## src/rtl/mem_stage_if.sv

```systemverilog
`default_nettype none
// =============================================================================
// mem_stage_if : pipeline, control and data-memory bundle for mem_stage, rev 1.0
// =============================================================================
interface mem_stage_if;
    logic         cancel;
    logic [127:0] MEM_IN;
    logic [4:0]   MEM_IN_EXC;
    logic         MEM_IN_DELAY;
    logic         MEM_over;
    logic         MEM_allow_in;
    logic         WB_allow_in;
    logic         dm_req;
    logic         dm_wr;
    logic [31:0]  dm_addr;
    logic [3:0]   dm_wstrb;
    logic [31:0]  dm_wdata;
    logic         dm_ack;
    logic [31:0]  dm_rdata;
    logic [127:0] MEM_OUT;
    logic [6:0]   MEM_OUT_EXC;
    logic         MEM_OUT_DELAY;

    // Environment side: upstream stage, commit logic, writeback and data memory.
    modport master (
        output cancel, MEM_IN, MEM_IN_EXC, MEM_IN_DELAY, WB_allow_in, dm_ack, dm_rdata,
        input  MEM_over, MEM_allow_in, dm_req, dm_wr, dm_addr, dm_wstrb, dm_wdata,
               MEM_OUT, MEM_OUT_EXC, MEM_OUT_DELAY
    );

    modport slave (
        input  cancel, MEM_IN, MEM_IN_EXC, MEM_IN_DELAY, WB_allow_in, dm_ack, dm_rdata,
        output MEM_over, MEM_allow_in, dm_req, dm_wr, dm_addr, dm_wstrb, dm_wdata,
               MEM_OUT, MEM_OUT_EXC, MEM_OUT_DELAY
    );
endinterface
`default_nettype wire

```

## src/rtl/mem_stage.sv

```systemverilog
`default_nettype none
// =============================================================================
// mem_stage : pipeline memory stage with data-memory req/ack handshake, rev 1.0
// =============================================================================
module mem_stage (
    input  wire        clk,
    input  wire        reset,
    mem_stage_if.slave bus
);
    localparam logic [5:0] OP_LB  = 6'b100000;
    localparam logic [5:0] OP_LH  = 6'b100001;
    localparam logic [5:0] OP_LW  = 6'b100011;
    localparam logic [5:0] OP_LBU = 6'b100100;
    localparam logic [5:0] OP_LHU = 6'b100101;
    localparam logic [5:0] OP_SB  = 6'b101000;
    localparam logic [5:0] OP_SH  = 6'b101001;
    localparam logic [5:0] OP_SW  = 6'b101011;

    typedef enum logic [1:0] {
        S_IDLE  = 2'd0,
        S_WAIT  = 2'd1,
        S_DONE  = 2'd2,
        S_DRAIN = 2'd3
    } state_t;

    state_t      state;
    logic [31:0] mdr;

    logic [31:0] ir;
    logic [31:0] pc4;
    logic [31:0] ao;
    logic [31:0] rt;
    logic [5:0]  opcode;
    logic        valid;
    logic        is_lb, is_lh, is_lw, is_lbu, is_lhu;
    logic        is_sb, is_sh, is_sw;
    logic        is_load;
    logic        is_store;
    logic        ad_el;
    logic        ad_es;
    logic        access_ok;
    logic        issue;
    logic        stage_over;
    logic        stalled;
    logic [7:0]  rd_byte;
    logic [15:0] rd_half;
    logic [31:0] load_val;
    logic [3:0]  wstrb;
    logic [31:0] wdata;

    assign {ir, pc4, ao, rt} = bus.MEM_IN;
    assign opcode = ir[31:26];
    assign valid  = (ir != 32'd0);

    assign is_lb  = (opcode == OP_LB);
    assign is_lh  = (opcode == OP_LH);
    assign is_lw  = (opcode == OP_LW);
    assign is_lbu = (opcode == OP_LBU);
    assign is_lhu = (opcode == OP_LHU);
    assign is_sb  = (opcode == OP_SB);
    assign is_sh  = (opcode == OP_SH);
    assign is_sw  = (opcode == OP_SW);

    assign is_load  = is_lb | is_lh | is_lw | is_lbu | is_lhu;
    assign is_store = is_sb | is_sh | is_sw;

    assign ad_el = ((is_lh | is_lhu) & ao[0]) | (is_lw & (ao[1:0] != 2'b00));
    assign ad_es = (is_sh & ao[0]) | (is_sw & (ao[1:0] != 2'b00));

    // Any upstream or address exception turns the instruction into a pass-through.
    assign access_ok = valid & (is_load | is_store) & (bus.MEM_IN_EXC == 5'd0) & ~ad_el & ~ad_es;
    assign issue     = (state == S_IDLE) & access_ok & ~bus.cancel;

    always_comb begin
        case (ao[1:0])
            2'd0:    rd_byte = bus.dm_rdata[7:0];
            2'd1:    rd_byte = bus.dm_rdata[15:8];
            2'd2:    rd_byte = bus.dm_rdata[23:16];
            default: rd_byte = bus.dm_rdata[31:24];
        endcase
        rd_half  = ao[1] ? bus.dm_rdata[31:16] : bus.dm_rdata[15:0];
        load_val = 32'd0;
        if (is_lb)
            load_val = {{24{rd_byte[7]}}, rd_byte};
        else if (is_lbu)
            load_val = {24'd0, rd_byte};
        else if (is_lh)
            load_val = {{16{rd_half[15]}}, rd_half};
        else if (is_lhu)
            load_val = {16'd0, rd_half};
        else if (is_lw)
            load_val = bus.dm_rdata;
    end

    always_comb begin
        wstrb = 4'b0000;
        wdata = rt;
        if (is_sw) begin
            wstrb = 4'b1111;
            wdata = rt;
        end else if (is_sh) begin
            wstrb = 4'b0011 << ao[1:0];
            wdata = {2{rt[15:0]}};
        end else if (is_sb) begin
            wstrb = 4'b0001 << ao[1:0];
            wdata = {4{rt[7:0]}};
        end
    end

    always_ff @(posedge clk or negedge reset) begin
        if (!reset) begin
            state <= S_IDLE;
            mdr   <= 32'd0;
        end else begin
            case (state)
                S_IDLE: begin
                    if (issue) begin
                        if (bus.dm_ack) begin
                            state <= S_DONE;
                            mdr   <= load_val;
                        end else begin
                            state <= S_WAIT;
                        end
                    end
                end
                S_WAIT: begin
                    // A flush that coincides with the ack has nothing left to drain.
                    if (bus.dm_ack) begin
                        if (bus.cancel) begin
                            state <= S_IDLE;
                        end else begin
                            state <= S_DONE;
                            mdr   <= load_val;
                        end
                    end else if (bus.cancel) begin
                        state <= S_DRAIN;
                    end
                end
                S_DONE: begin
                    if (bus.WB_allow_in || bus.cancel)
                        state <= S_IDLE;
                end
                S_DRAIN: begin
                    if (bus.dm_ack)
                        state <= S_IDLE;
                end
                default: state <= S_IDLE;
            endcase
        end
    end

    assign stalled    = (state == S_WAIT) | (state == S_DRAIN);
    assign stage_over = reset & (((state == S_IDLE) & valid & ~access_ok) | (state == S_DONE));

    assign bus.MEM_over     = stage_over;
    assign bus.MEM_allow_in = ~stalled & (~valid | (stage_over & bus.WB_allow_in));

    // The request is gated by reset so an in-flight access is dropped immediately.
    assign bus.dm_req   = reset & (issue | (state == S_WAIT));
    assign bus.dm_wr    = is_store;
    assign bus.dm_addr  = {ao[31:2], 2'b00};
    assign bus.dm_wstrb = wstrb;
    assign bus.dm_wdata = wdata;

    assign bus.MEM_OUT       = {ir, pc4, ao, (is_load ? mdr : 32'd0)};
    assign bus.MEM_OUT_EXC   = {ad_es, ad_el, bus.MEM_IN_EXC};
    assign bus.MEM_OUT_DELAY = bus.MEM_IN_DELAY;
endmodule
`default_nettype wire

```

## src/flat_wrapper.sv

```systemverilog
// flat-port wrapper written by rule: the top's interface ports become plain ports
module mem_stage_flat 
  (clk, reset, bus_cancel, bus_MEM_IN, bus_MEM_IN_EXC, bus_MEM_IN_DELAY, bus_WB_allow_in, bus_dm_ack, bus_dm_rdata, bus_MEM_over, bus_MEM_allow_in, bus_dm_req, bus_dm_wr, bus_dm_addr, bus_dm_wstrb, bus_dm_wdata, bus_MEM_OUT, bus_MEM_OUT_EXC, bus_MEM_OUT_DELAY);
  mem_stage_if bus_i ();
  input  wire clk;
  input  wire reset;
  input wire logic [$bits(bus_i.cancel)-1:0] bus_cancel;
  input wire logic [$bits(bus_i.MEM_IN)-1:0] bus_MEM_IN;
  input wire logic [$bits(bus_i.MEM_IN_EXC)-1:0] bus_MEM_IN_EXC;
  input wire logic [$bits(bus_i.MEM_IN_DELAY)-1:0] bus_MEM_IN_DELAY;
  input wire logic [$bits(bus_i.WB_allow_in)-1:0] bus_WB_allow_in;
  input wire logic [$bits(bus_i.dm_ack)-1:0] bus_dm_ack;
  input wire logic [$bits(bus_i.dm_rdata)-1:0] bus_dm_rdata;
  output wire logic [$bits(bus_i.MEM_over)-1:0] bus_MEM_over;
  output wire logic [$bits(bus_i.MEM_allow_in)-1:0] bus_MEM_allow_in;
  output wire logic [$bits(bus_i.dm_req)-1:0] bus_dm_req;
  output wire logic [$bits(bus_i.dm_wr)-1:0] bus_dm_wr;
  output wire logic [$bits(bus_i.dm_addr)-1:0] bus_dm_addr;
  output wire logic [$bits(bus_i.dm_wstrb)-1:0] bus_dm_wstrb;
  output wire logic [$bits(bus_i.dm_wdata)-1:0] bus_dm_wdata;
  output wire logic [$bits(bus_i.MEM_OUT)-1:0] bus_MEM_OUT;
  output wire logic [$bits(bus_i.MEM_OUT_EXC)-1:0] bus_MEM_OUT_EXC;
  output wire logic [$bits(bus_i.MEM_OUT_DELAY)-1:0] bus_MEM_OUT_DELAY;
  assign bus_i.cancel = bus_cancel;
  assign bus_i.MEM_IN = bus_MEM_IN;
  assign bus_i.MEM_IN_EXC = bus_MEM_IN_EXC;
  assign bus_i.MEM_IN_DELAY = bus_MEM_IN_DELAY;
  assign bus_i.WB_allow_in = bus_WB_allow_in;
  assign bus_i.dm_ack = bus_dm_ack;
  assign bus_i.dm_rdata = bus_dm_rdata;
  assign bus_MEM_over = bus_i.MEM_over;
  assign bus_MEM_allow_in = bus_i.MEM_allow_in;
  assign bus_dm_req = bus_i.dm_req;
  assign bus_dm_wr = bus_i.dm_wr;
  assign bus_dm_addr = bus_i.dm_addr;
  assign bus_dm_wstrb = bus_i.dm_wstrb;
  assign bus_dm_wdata = bus_i.dm_wdata;
  assign bus_MEM_OUT = bus_i.MEM_OUT;
  assign bus_MEM_OUT_EXC = bus_i.MEM_OUT_EXC;
  assign bus_MEM_OUT_DELAY = bus_i.MEM_OUT_DELAY;
  mem_stage u_core (.clk(clk), .reset(reset), .bus(bus_i));
endmodule
```

## config.mk

```make
export PLATFORM = ihp-sg13g2
export DESIGN_NAME = mem_stage_flat
export DESIGN_NICKNAME = d
export VERILOG_FILES = /design/src/rtl/mem_stage_if.sv /design/src/rtl/mem_stage.sv /design/src/flat_wrapper.sv
export SDC_FILE = /design/constraint.sdc
export NUM_CORES = 1
export LEC_CHECK = 0
export BUFFER_PORTS_ARGS = -buffer_cell sg13g2_buf_2
export CORE_ASPECT_RATIO = 1.2
export CORE_MARGIN = 25
export CORE_UTILIZATION = 28
export DETAILED_ROUTE_END_ITERATION = 12
export GPL_TIMING_DRIVEN = 0
export PLACE_DENSITY = 0.61
export REMOVE_ABC_BUFFERS = 1
export SLEW_MARGIN = 20
export SYNTH_ARGS = -nofsm -noshare
export SYNTH_HDL_FRONTEND = slang
export SYNTH_SLANG_ARGS = --single-unit
```

## constraint.sdc

```tcl
create_clock -name clk -period 1.3 [get_ports clk]
set_input_delay 0.195 -clock clk [delete_from_list [all_inputs] [get_ports clk]]
set_output_delay 0.195 -clock clk [all_outputs]
set_load 0.005 [all_outputs]
```

# Word-level counts from Yosys, hierarchy flattened
# Cells that the tools add are included.
totals:
  reg_bits: 34
  input_bits: 171
  out_inout_bits: 208
  word_cells: 96
classes:
  eq_ne: 20
  shift: 2
  mux: 27
  n_bitwise: 36
  reduce_logical: 9
op_table:
  columns: ["cell", "count"]
  rows:
  - ["$mux 32", 13]
  - ["$pmux 32 s2", 1]
  - ["$eq 6x6->1 const B", 8]
  - ["$reduce_bool 32->1", 1]
  - ["$pmux 8 s3", 1]
  - ["$and 1x1->1", 16]
  - ["$mux 16", 1]
  - ["$mux 2", 7]
  - ["$or 1x1->1", 14]
  - ["$mux 4", 3]
  - ["$ne 2x2->1 const B", 4]
  - ["$pmux 2 s4", 1]
  - ["$eq 2x2->1 const B", 3]
  - ["$not 1->1", 6]
  - ["$logic_not 5->1", 1]
  - ["$reduce_and 5->1", 1]
  - ["$eq 2x1->1 const B", 2]
  - ["$logic_not 2->1", 2]
  - ["$ne 2x1->1 const B", 2]
  - ["$reduce_and 4->1", 1]
  - ["$reduce_bool 2->1", 2]
  - ["$shl 1x2->4 const A", 1]
  - ["$shl 2x2->4 const A", 1]
  - ["$ne 3x3->1 const B", 1]
  - ["$logic_or 1x1->1", 1]

# Longest topological paths before layout
# Gate-level depths: netlist (run 1).
depth:
  depth_word: 17
  mapped_depth: 9
  depth_no_buf: 6

# Worst setup path before layout (run 1)
# Ideal clock, no wire load.
synth_timing:
  path_kind: "in2reg"
  startpoint: "input port bus_MEM_IN[124]"
  endpoint: "register u_core.mdr[26]"
  setup_time_ns: 0.122
  t_arrival_ns: 1.143
  required_time_ns: 1.178
  setup_slack_ns: 0.035
  cell_stages: 9
  path_buffers: 3
  cell_sequence: "buf_8 nand2b_1 o21ai_1 nand4_1 and4_1 o21ai_1 buf_8 buf_16 mux2_1"
synth_via:
  elab_chain_cells: 14
  elab_cells_between_ends: 43
  cone_classes: "eq/ne: 9; mux: 10; bitwise: 22; reduce/logical: 2"
synth_rtl:
  columns: ["element", "line", "rtl"]
  rows:
  - ["start: declaration", "flat_wrapper.sv:8", "input wire logic [$bits(bus_i.MEM_IN)-1:0] bus_MEM_IN;"]
  - ["$eq 6x6->1 (on tied branches)", "mem_stage.sv:55, mem_stage.sv:56", null]
  - ["$or 1x1->1 (4 in a row)", "mem_stage.sv:64", "assign is_load = is_lb | is_lh | is_lw | is_lbu | is_lhu;"]
  - ["$or 1x1->1", "mem_stage.sv:71", "assign access_ok = valid & (is_load | is_store) & (bus.MEM_IN_EXC == 5'd0) & ~ad_el & ~ad_es;"]
  - ["$and 1x1->1 (4 in a row)", "mem_stage.sv:71", null]
  - ["$and 1x1->1 (2 in a row)", "mem_stage.sv:72", "assign issue = (state == S_IDLE) & access_ok & ~bus.cancel;"]
  - ["$ne 2x1->1 (no source line)", null, null]
  - ["$reduce_and 5->1 (no source line)", null, null]
  - ["end signal: assignment", "mem_stage.sv:120", "mdr <= load_val;"]
  - ["end signal: assignment", "mem_stage.sv:133", "mdr <= load_val;"]
  - ["end: declaration", "mem_stage.sv:27", "logic [31:0] mdr;"]
# Several ways; a longest one is shown, not always the timed one. The select of a mux whose other input is x is not followed.
# A chain may end at the register's enable or synchronous reset.

# Final worst setup path (run 1)
layout_timing:
  startpoint: "input port bus_MEM_IN[124]"
  endpoint: "register u_core.mdr[16]"
# Same word-level chain as after synthesis.

==> key figures, run 1 <==
STA
  • Final hold vios: 0
  • Post-route minimum period: between 1000 and 1500 ps
  • Slew @ Worst Pin: 257 ps
  • RSZ-0062 raised after global routing: true
  • Clk_skew: between 2 and 2.5 ps
  • Setup TNS: -803 ps
  • Tcrit/Tclk final: 103%
  • Final worst slack: -37.6 ps
  • Slew Viols, Final: 0
  • Count of final setup violators: 35
  • Max-slew headroom: between 80% and 90%
  • Pins over their fanout limit: 0
  • Peak Freq: 748 MHz
  • WHS: about 160 ps

Setup path
  • Worst reg-to-reg setup slack: ~280 ps
  • FF-to-FF path depth: 7
  • CP Capture Type: register
  • Worst Path Arrival: about 1400 ps
  • Worst Path Required: 1350 ps
  • Worst Setup Start Kind: input port
  • Crit-path max FO: 8
  • R2r startpoint: u_core.state[1]
  • Worst setup path startpoint: bus_MEM_IN[124]
  • R2R Path End: u_core.mdr[16]
  • CP Class: input port to register

Pwr
  • Sw Pwr: roughly 0.57 mW
  • Int Pwr: 2.25 mW
  • Maximum VDD drop: 5.88 mV
  • Tot Pwr: about 2.8 mW
  • Pwr per Cell Area: between 300 and 400 nW/um2
  • Lkg Pwr: 873 nW
  • Comb pwr share: 19.9%
  • Clock share of power: a little under 30%
  • Switching power share of the total: between 20 and 25%
  • Register share of total power: 50.4%

Drt
  • Detailed-route wire length: 28900 um
  • Vias: slightly below 4000
  • Detail Route Antenna Nets: 0
  • Residual DRC: 0
  • Starting DRT DRC Count: 222
  • Routed len/inst: ~45 um
  • First drt pass iteration count: 4
  • Vias per inst: just over 6

Min path
  • Hold path endpoint: u_core.state[0]
  • Hold Path Class: input port to register
  • Hold_sp: bus_dm_ack
  • Worst Hold Depth: 2

Finish
  • Post-route cell area: 8530 um2
  • Nets: 815
  • Share of layout cells above drive strength 1: between 40% and 50%
  • Area of the multi-input gates: roughly 3200 um2
  • Storage element area: ~1700 um2
  • Ant. Diodes: 0
  • Post-Layout Cell Count: around 650
  • Util after Layout: roughly two fifths
  • Syn-to-layout area delta: 37.8%
  • Fillcell total: 1376

Clock tree
  • CTS Buf Count: 9
  • Clk sinks: 34
  • Clock transition at the registers of the reported paths: about 30 ps
  • H-tree Lvls: 3
  • Worst-Skew Late Latency: about 170 ps
  • Worst-case clock buffer depth: 2
  • CTS tree: done
  • Root Buffer: buf_8

Floorplan
  • Initial Utilization: 28.9%
  • Rows: 42
  • Area of the die: approximately 40000 um2
  • Horiz. Die Dim: about 190 um
  • Well Taps: 0
  • Die H: around 210 um
  • IO Count: about 380
  • Area of the core: 21400 um2

Synthesis
  • Top post-synthesis cells by area: dfrbpq_1 27%, buf_1 18%, mux2_1 16%
  • Mapped cell area: about 6200 um2
  • Post-synthesis sequential area ratio: a little over a quarter
  • Synth warn: 1
  • Yosys reg bits: 34
  • Synth Area per Inst: roughly 13 um2
  • Synth unique cells: 30
  • Cell taking the most area after synthesis: dfrbpq_1
  • Cells after Synth: 493
  • Top cell type's share of synthesized area: between 20% and 30%
  • Synth Flop Type: dfrbpq_1

Placed design
  • PortBufs: 220
  • Dpl cells: 590
  • Routability-driven placement congestion ratio: 0.643
  • Place WS: -1130 ps
  • Hpwl dp: around 24000 um
  • Placed cell area: 7110 um2

Outcome
  • Failing checks: negative setup slack
  • Status: finished, violations left

Global route
  • Initial antenna violation count: 0
  • Vias in the first global route: 4396
  • GR Util All Layers: 9.59%
  • Total global routing overflow: 0
  • Largest net degree at the start of global routing: 9
  • First-pass GRT wire length: between 30000 and 40000 um

Job
  • Max-cap violations: 0
-- registers in the layout, indices dropped and copies added (netlist names) --
| signal | cells |
|---|---|
| u_core.state | 2 |
| u_core.mdr | 32 |
-- Yosys cell counts (2+ instances only) --
master and number:
a21oi_1 43, a22oi_1 19, and2_1 46, and3_1 2, buf_1 156, buf_16 3
buf_2 6, buf_8 3, dfrbpq_1 34, inv_1 5, mux2_1 56, nand2_1 42
nand2b_1 6, nand3_1 3, nand3b_1 2, nand4_1 4, nor2_1 19, nor2_2 2
nor2b_1 3, nor2b_2 2, nor3_1 9, nor4_1 9, o21ai_1 10, or2_1 3
-- power groups by stage --
stage | Sequential, mW | Clock, mW | Combinational [mW]
5_1_grt | 1.42 | 0.890 | 0.603
4_1_cts | 1.42 | 0.848 | 0.552
3_3_place_gp | 1.43 | 0 | 0.414
2_1_floorplan | 1.43 | 0 | 0.119
3_5_place_dp | 1.43 | 0 | 0.446
6_report | 1.42 | 0.838 | 0.560
-- how the worst max path moves through the flow --
stage	end	slack [ps]	cells after the start
after global placement	u_core.mdr[10]	-1930	7
final	u_core.mdr[16]	-40	12
after global routing	u_core.mdr[10]	-100	12
after detailed placement	u_core.mdr[10]	-1130	12
after floorplan	u_core.mdr[0]	-1020	6
after CTS	u_core.mdr[4]	-80	12
-- cell usage in the layout, fill, tap and decap left out, drive strengths merged --
master,instances
buf,317
mux2,56
and2,46
a21oi,43
nand2,42
dfrbpq,34
nor2,21
a22oi,19
inv,12
o21ai,10
nor4,10
nor3,10
nand2b,6
nor2b,5
nand4,4
nand3,3
or2,3
nand3b,2
and3,2
tielo,2
and4,1
-- logic make-up (layout without fill, tap and decap cells) --
family	Yosys count	after routing	share of synthesized area, %
flip-flops	34	34	26.9
AND/OR/NAND/NOR	155	155	22.1
multiplexers	56	56	16.4
other	1	2	0.117
buffers and inverters	175	329	23.3
AO/OA/AOI/OAI	72	72	11.1
-- per-layer routing --
| layer | vias to the layer above | wire, um | global-route usage (%) |
|---|---|---|---|
| Metal5 | - | 2660 | 3.27 |
| Metal1 | 1846 | - | - |
| Metal3 | 128 | 15200 | 18.1 |
| Metal4 | 72 | 581 | 0.634 |
| Metal2 | 1887 | 10400 | 15.6 |
-- critical path, stage by stage --
cell and delay (ps):
buf_16 60, buf_16 70, buf_1 70, nor2b_2 60, nor2_2 70, nor4_2 140, and4_1 230, o21ai_1 70
buf_2 100, buf_8 100, buf_16 80, mux2_1 130
-- final cells by class --
type / instances / share of cell area (%)
Multi-Input combinational cell: 283 / 37.1
Timing Repair Buffer: 308 / 39.9
Sequential cell: 34 / 19.5
Inverter: 6 / 0.425
Clock buffer: 9 / 2.49
Clock inverter: 6 / 0.383
Tie cell: 2 / 0.170
-- repair_timing --
item                       in CTS  in global routing
hold buffers                    0                  0
gates resized for setup       105                 15
setup endpoints to repair     100                 79
pin swaps                      19                 14
setup buffers                  48                  5
Note: power is estimated with default switching activity, not from simulation.
==> run 2, diff against run 1 <==
--- a/config.mk
+++ b/config.mk
@@ -17,3 +17,4 @@
 export SYNTH_ARGS = -nofsm -noshare
 export SYNTH_HDL_FRONTEND = slang
 export SYNTH_SLANG_ARGS = --single-unit
+export TNS_END_PERCENT = 10
==> run 2 against run 1 <==
Against the previous run:
- the run still ends with negative setup slack unresolved
- combinational power decreased by 1%
- register-to-register slack about the same
- sequential cell count unchanged
- clock power increased by 0.6%
- sequential power about the same
- via count decreased by 0.56%
- critical endpoint is now u_core.mdr[11]
- largest cell class unchanged
- largest power group unchanged
==> key figures, run 2 (synthesis gave the netlist of run 1 again) <==
Global route
  • First-pass GRT wire length: 38300 um (-1.0%)
  • GR Util All Layers: 9.51% (-0.083 points)
  • Vias in the first global route: 4339 (-1.3%)
  • Largest net degree at the start of global routing: 9 (unchanged)
  • Initial antenna violation count: 0 (unchanged)
  • Total global routing overflow: 0 (unchanged)

STA
  • Max-slew headroom: 81.5% (-8.3 points)
  • Clk_skew: 1.44 ps (-0.950 ps)
  • Slew @ Worst Pin: 465 ps (+208 ps)
  • RSZ-0062 raised after global routing: true
  • Count of final setup violators: 32 (-8.6%)
  • Slew Viols, Final: 0 (unchanged)
  • Peak Freq: 759 MHz (+1.5%)
  • Final worst slack: -18.1 ps (+19.5 ps)
  • Post-route minimum period: 1320 ps (-19.5 ps)
  • Tcrit/Tclk final: 101% (-1.5 points)
  • Final hold vios: 0 (unchanged)
  • WHS: 155 ps (-0.520 ps)
  • Pins over their fanout limit: 0 (unchanged)

Outcome
  • Failing checks: negative setup slack
  • Status: finished, violations left

Finish
  • Share of layout cells above drive strength 1: 44.6% (about the same)
  • Regs by FF count: u_core.mdr: 32 flops, u_core.state: 2 flops
  • Ant. Diodes: 0 (unchanged)
  • Nets: 801 (-1.7%)
  • Syn-to-layout area delta: 36.8%
  • Most frequent cells in the layout: 220 x buf_2, 56 x mux2_1, 46 x and2_1
  • Largest Register: u_core.mdr
  • Most common cell after layout, fill and taps aside: buf_2
  • Max reg flops: 32 (unchanged)

Pwr
  • Tot Pwr: 2.82 mW (-0.10%)
  • Lkg Pwr: 880 nW (+0.76%)
  • Maximum VDD drop: 8.28 mV (+41%)
  • Pwr per Cell Area: 333 nW/um2 (+0.69%)

Setup path
  • Worst Path Required: 1350 ps (about the same)
  • Setup crit end: u_core.mdr[11]
  • CP top delay family: simple AND/OR/NAND/NOR gates
  • CP Capture Type: register
  • Worst setup path startpoint: bus_MEM_IN[124]
  • R2r startpoint: u_core.state[1]
  • Slowest stage delay, CP: 230 ps (about the same)
  • Critical path depth in cells: 12 (unchanged)
  • Worst reg-to-reg setup slack: 290 ps (about the same)
  • CP Cell Sequence: buf_16, buf_16, buf_8, nor2b_2, nor2_2, nor4_2, and4_1, o21ai_1, buf_2, buf_8, buf_16, mux2_1
  • Crit-path max FO: 8 (unchanged)
  • Worst Path Buf+Inv: 6 (unchanged)
  • Worst Path Arrival: 1370 ps (-20 ps)
  • FF-to-FF path depth: 7 (unchanged)
  • Worst Setup Start Kind: input port
  • Critical path's most frequent cell: buf_16
  • R2R Path End: u_core.mdr[11]
  • CP Class: input port to register
  • CP max stage cell: and4_1

Floorplan
  • Area of the die: 39500 um2 (unchanged)
  • Initial Utilization: 28.9% (unchanged)
  • Area of the core: 21400 um2 (unchanged)
  • IO Count: 379 (unchanged)
  • Horiz. Die Dim: 186 um (unchanged)
  • Well Taps: 0 (unchanged)
  • Rows: 42 (unchanged)
  • Die H: 213 um (unchanged)

Min path
  • Hold_sp: bus_dm_ack
  • Hold Path Class: input port to register
  • Worst Hold Depth: 2 (unchanged)

Clock tree
  • CTS Buf Count: 9 (unchanged)
  • Clk sinks: 34 (unchanged)
  • H-tree Lvls: 3 (unchanged)
  • Clock transition at the registers of the reported paths: 30 ps (about the same)
  • Worst-case clock buffer depth: 2 (unchanged)
  • Root Buffer: buf_8
  • CTS tree: done
  • Worst-Skew Late Latency: 170 ps (about the same)

Drt
  • Vias per inst: 6.17 (+1.6%)
  • Detailed-route wire length: 28800 um (-0.22%)
  • Metal2 wire length: 10200 um (-1.9%)
  • Starting DRT DRC Count: 250 (+13%)
  • First drt pass iteration count: 4 (unchanged)
  • Detail Route Antenna Nets: 0 (unchanged)
  • Routed len/inst: 45.5 um (+2.0%)
  • Residual DRC: 0 (unchanged)
  • Metal3 wire len: 15300 um (+0.46%)
  • Vias: 3911 (-0.56%)
  • Metal4 wire len: 648 um (+12%)

Placed design
  • PortBufs: 220 (unchanged)
  • Routability-driven placement congestion ratio: 0.643 (unchanged)
  • Hpwl dp: 24400 um (unchanged)

Job
  • Max-cap violations: 0 (unchanged)
## run 2: worst min path at each step
stage | end | slack (ps)
3_3_place_gp | u_core.mdr[4] | 310
4_1_cts | u_core.state[0] | 150
5_1_grt | u_core.state[0] | 150
6_report | u_core.state[0] | 150
3_5_place_dp | u_core.mdr[1] | 310
2_1_floorplan | u_core.state[0] | 250
## run 2: per-stage QoR
| stage | TNS [ps] | instance area (um2) | util, % | instances | worst slack [ps] |
|---|---|---|---|---|---|
| after detailed placement | -70550 | 7110 | 33.2 | 590 | -1130 |
| after floorplan | -35860 | 4790 | - | 325 | -1020 |
| after global routing | -4630 | 8460 | 39.5 | 634 | -120 |
| final | -406 | 8460 | 39.5 | 634 | -18.1 |
| after CTS | -3840 | 8140 | 38.0 | 627 | -130 |
| after global placement | -103070 | 6780 | 31.7 | 545 | -1930 |
## run 2: cell type report
class	count	area (um2)
Multi-Input combinational cell	283	3140
Clock buffer	9	212
Fill cell	1373	12900
Sequential cell	34	1670
Tie cell	2	14.5
Clock inverter	6	32.7
Timing Repair Buffer	294	3360
Inverter	6	36.3
## run 2: power breakdown
group	switching [mW]	total (mW)	internal [mW]
Combinational	0.248	0.552	0.305
Clock	0.321	0.843	0.521
Sequential	0.00116	1.42	1.42
## run 2: what timing repair did
action,4_1_cts,5_1_grt
pin swaps,8,11
gates resized for setup,85,35
endpoints found under the setup margin,100,67
setup buffers,26,11
hold buffers,0,0
## run 2: metal layers
layer / GRT usage, % / vias to the layer above / share of wire [%]
Metal3: 18.1 / 147 / 53
Metal5: 3.27 / - / 9.2
Metal4: 0.555 / 74 / 2.2
Metal2: 15.4 / 1870 / 36
Metal1: - / 1820 / -
==> run 3, diff against run 2 <==
--- a/config.mk
+++ b/config.mk
@@ -11,10 +11,10 @@
 export CORE_UTILIZATION = 28
 export DETAILED_ROUTE_END_ITERATION = 12
 export GPL_TIMING_DRIVEN = 0
-export PLACE_DENSITY = 0.61
+export PLACE_DENSITY_LB_ADDON = 0.25
 export REMOVE_ABC_BUFFERS = 1
 export SLEW_MARGIN = 20
 export SYNTH_ARGS = -nofsm -noshare
 export SYNTH_HDL_FRONTEND = slang
 export SYNTH_SLANG_ARGS = --single-unit
-export TNS_END_PERCENT = 10
+export TNS_END_PERCENT = 100
==> run 3 against run 2 <==
Against the previous run:
- register-to-register slack lost 20 ps
- highest routed layer unchanged
- non-clock buffer count grew 10
- the run still ends with negative setup slack unresolved
- critical endpoint is now bus_dm_req
- sequential share of layout area shrank 0.53 points
- clock-buffer cell count is the same
- routed wire length grew 2.5%
- die area is the same
- first-iteration DRC count shrank 9.2%
==> key figures, run 3 (synthesis gave the netlist of run 1 again) <==
Global route
  • Total global routing overflow: 0 (unchanged)
  • Largest net degree at the start of global routing: 9 (unchanged)
  • GR Util All Layers: 9.75% (+0.24 points)
  • First-pass GRT wire length: 39200 um (+2.4%)
  • Initial antenna violation count: 0 (unchanged)
  • Vias in the first global route: 4447 (+2.5%)

Drt
  • Vias: 3849 (-1.6%)
  • Metal4 wire len: 718 um (+11%)
  • Detailed-route wire length: 29500 um (+2.5%)
  • Starting DRT DRC Count: 227 (-9.2%)
  • Residual DRC: 0 (unchanged)
  • First drt pass iteration count: 4 (unchanged)
  • Metal3 wire len: 15900 um (+3.9%)
  • Detail Route Antenna Nets: 0 (unchanged)
  • Vias per inst: 5.98 (-3.1%)
  • Metal2 wire length: 10300 um (+0.91%)
  • Routed len/inst: 45.9 um (+0.91%)

Floorplan
  • Rows: 42 (unchanged)
  • Well Taps: 0 (unchanged)
  • IO Count: 379 (unchanged)
  • Area of the core: 21400 um2 (unchanged)
  • Initial Utilization: 28.9% (unchanged)
  • Horiz. Die Dim: 186 um (unchanged)
  • Area of the die: 39500 um2 (unchanged)
  • Die H: 213 um (unchanged)

Outcome
  • Status: finished, violations left
  • Failing checks: negative setup slack

Setup path
  • Worst reg-to-reg setup slack: 270 ps (-20 ps)
  • Worst Setup Start Kind: input port
  • CP max stage cell: and4_1
  • R2R Path End: u_core.mdr[0]
  • R2r startpoint: u_core.state[1]
  • Crit-path max FO: 4 (-4)
  • Slowest stage delay, CP: 190 ps (-40 ps)
  • Worst Path Required: 1110 ps (-240 ps)
  • Worst setup path startpoint: bus_MEM_IN[122]
  • Critical path's most frequent cell: buf_16
  • Critical path depth in cells: 11 (-1)
  • Setup crit end: bus_dm_req
  • CP Capture Type: output pin
  • Worst Path Buf+Inv: 5 (-1)
  • CP Cell Sequence: buf_16, buf_16, buf_16, nor2b_2, nor2_2, nor4_2, and4_1, buf_1, a21oi_2, nor3_2, buf_2
  • Worst Path Arrival: 1160 ps (-210 ps)
  • CP Class: input port to output pin
  • CP top delay family: simple AND/OR/NAND/NOR gates
  • FF-to-FF path depth: 7 (unchanged)

STA
  • Final worst slack: -56.7 ps (-38.6 ps)
  • Pins over their fanout limit: 0 (unchanged)
  • Final hold vios: 0 (unchanged)
  • Count of final setup violators: 33 (+3.1%)
  • Peak Freq: 737 MHz (-2.8%)
  • Tcrit/Tclk final: 104% (+3.0 points)
  • Slew Viols, Final: 0 (unchanged)
  • Max-slew headroom: 90.4% (+9.0 points)
  • Post-route minimum period: 1360 ps (+38.6 ps)
  • RSZ-0062 raised after global routing: true
  • Slew @ Worst Pin: 240 ps (-224 ps)
  • Clk_skew: 3.60 ps (+2.16 ps)

Finish
  • Regs by FF count: u_core.mdr: 32 flops, u_core.state: 2 flops
  • Max reg flops: 32 (unchanged)
  • Fillcell total: 1365 (-0.58%)
  • Largest Register: u_core.mdr
  • Post-Layout Cell Count: 644 (+1.6%)
  • Share of layout cells above drive strength 1: 45.5% (+0.86 points)
  • Most common cell after layout, fill and taps aside: buf_2
  • Nets: 811 (+1.2%)
  • Syn-to-layout area delta: 40.5%
  • Most frequent cells in the layout: 225 x buf_2, 56 x mux2_1, 46 x and2_1
  • Ant. Diodes: 0 (unchanged)

Job
  • Max-cap violations: 0 (unchanged)

Placed design
  • Hpwl dp: 24600 um (+0.82%)
  • Dpl cells: 591 (+0.17%)
  • Place WS: -1310 ps (-179 ps)
  • Routability-driven placement congestion ratio: 0.630 (-1.9%)
  • PortBufs: 220 (unchanged)

Min path
  • Hold Path Class: input port to register

Clock tree
  • Worst-case clock buffer depth: 2 (unchanged)
  • Root Buffer: buf_8
  • H-tree Lvls: 3 (unchanged)
  • CTS Buf Count: 9 (unchanged)
  • Worst-Skew Late Latency: 170 ps (about the same)
  • Clk sinks: 34 (unchanged)
  • Clock transition at the registers of the reported paths: 30 ps (about the same)
  • CTS tree: done

Pwr
  • Pwr per Cell Area: 325 nW/um2 (-2.5%)
  • Lkg Pwr: 868 nW (-1.3%)
  • Maximum VDD drop: 3.43 mV (-59%)
  • Tot Pwr: 2.82 mW (+0.21%)
==> run 3: layout make-up <==
type	instances	area, um2	share of cell area (%)
Tie cell	2	14.5	0.167
Timing Repair Buffer	304	3590	41.2
Clock inverter	6	32.7	0.376
Multi-Input combinational cell	283	3150	36.2
Inverter	6	36.3	0.417
Clock buffer	9	212	2.44
Sequential cell	34	1670	19.2
==> run 3: metrics by stage <==
step | utilization, % | cell area [um2] | hold WS, ps | TNS [ps]
5_1_grt | 40.6 | 8700 | 144 | -4180
6_report | 40.6 | 8700 | 157 | -769
3_3_place_gp | 31.7 | 6780 | 308 | -109590
3_5_place_dp | 33.2 | 7120 | 310 | -72310
4_1_cts | 39.1 | 8380 | 145 | -1260
2_1_floorplan | - | 4790 | 251 | -35860
==> run 3: report_power, final <==
group / internal (mW) / switching [mW]
logic: 0.319 / 0.251
clock network: 0.521 / 0.309
registers: 1.42 / 0.00115
==> run 3: worst reg2reg max path, stage delays in order (launching register included) <==
cell	delay (ps)
dfrbpq_1	230
nor2_1	80
and2_1	80
o21ai_1	40
buf_4	150
buf_16	90
buf_16	70
mux2_1	150
==> run 3: how the worst min path moves through the flow <==
| stage | slack (ps) | endpoint | depth (start not counted) | start |
|---|---|---|---|---|
| 2_1_floorplan | 250 | u_core.state[0] | 1 | bus_dm_ack |
| 3_3_place_gp | 310 | u_core.mdr[13] | 1 | u_core.mdr[13] |
| 3_5_place_dp | 310 | u_core.mdr[13] | 1 | u_core.mdr[13] |
| 4_1_cts | 150 | u_core.state[0] | 2 | bus_dm_ack |
| 5_1_grt | 140 | u_core.state[0] | 2 | bus_dm_ack |
| 6_report | 160 | u_core.state[0] | 2 | bus_dm_ack |
==> run 3: repair_timing <==
action	CTS	global route
hold buffers	0	0
pin swaps	11	6
resized for setup	96	27
setup endpoints to repair	98	71
setup buffers	38	8
==> run 3: per-layer routing <==
| metal | vias up | share of wire (%) | track usage, % |
|---|---|---|---|
| Metal1 | 1840 | - | - |
| Metal2 | 1806 | 35 | 15.6 |
| Metal3 | 138 | 54 | 18.9 |
| Metal4 | 65 | 2.4 | 0.374 |
| Metal5 | - | 8.8 | 3.30 |
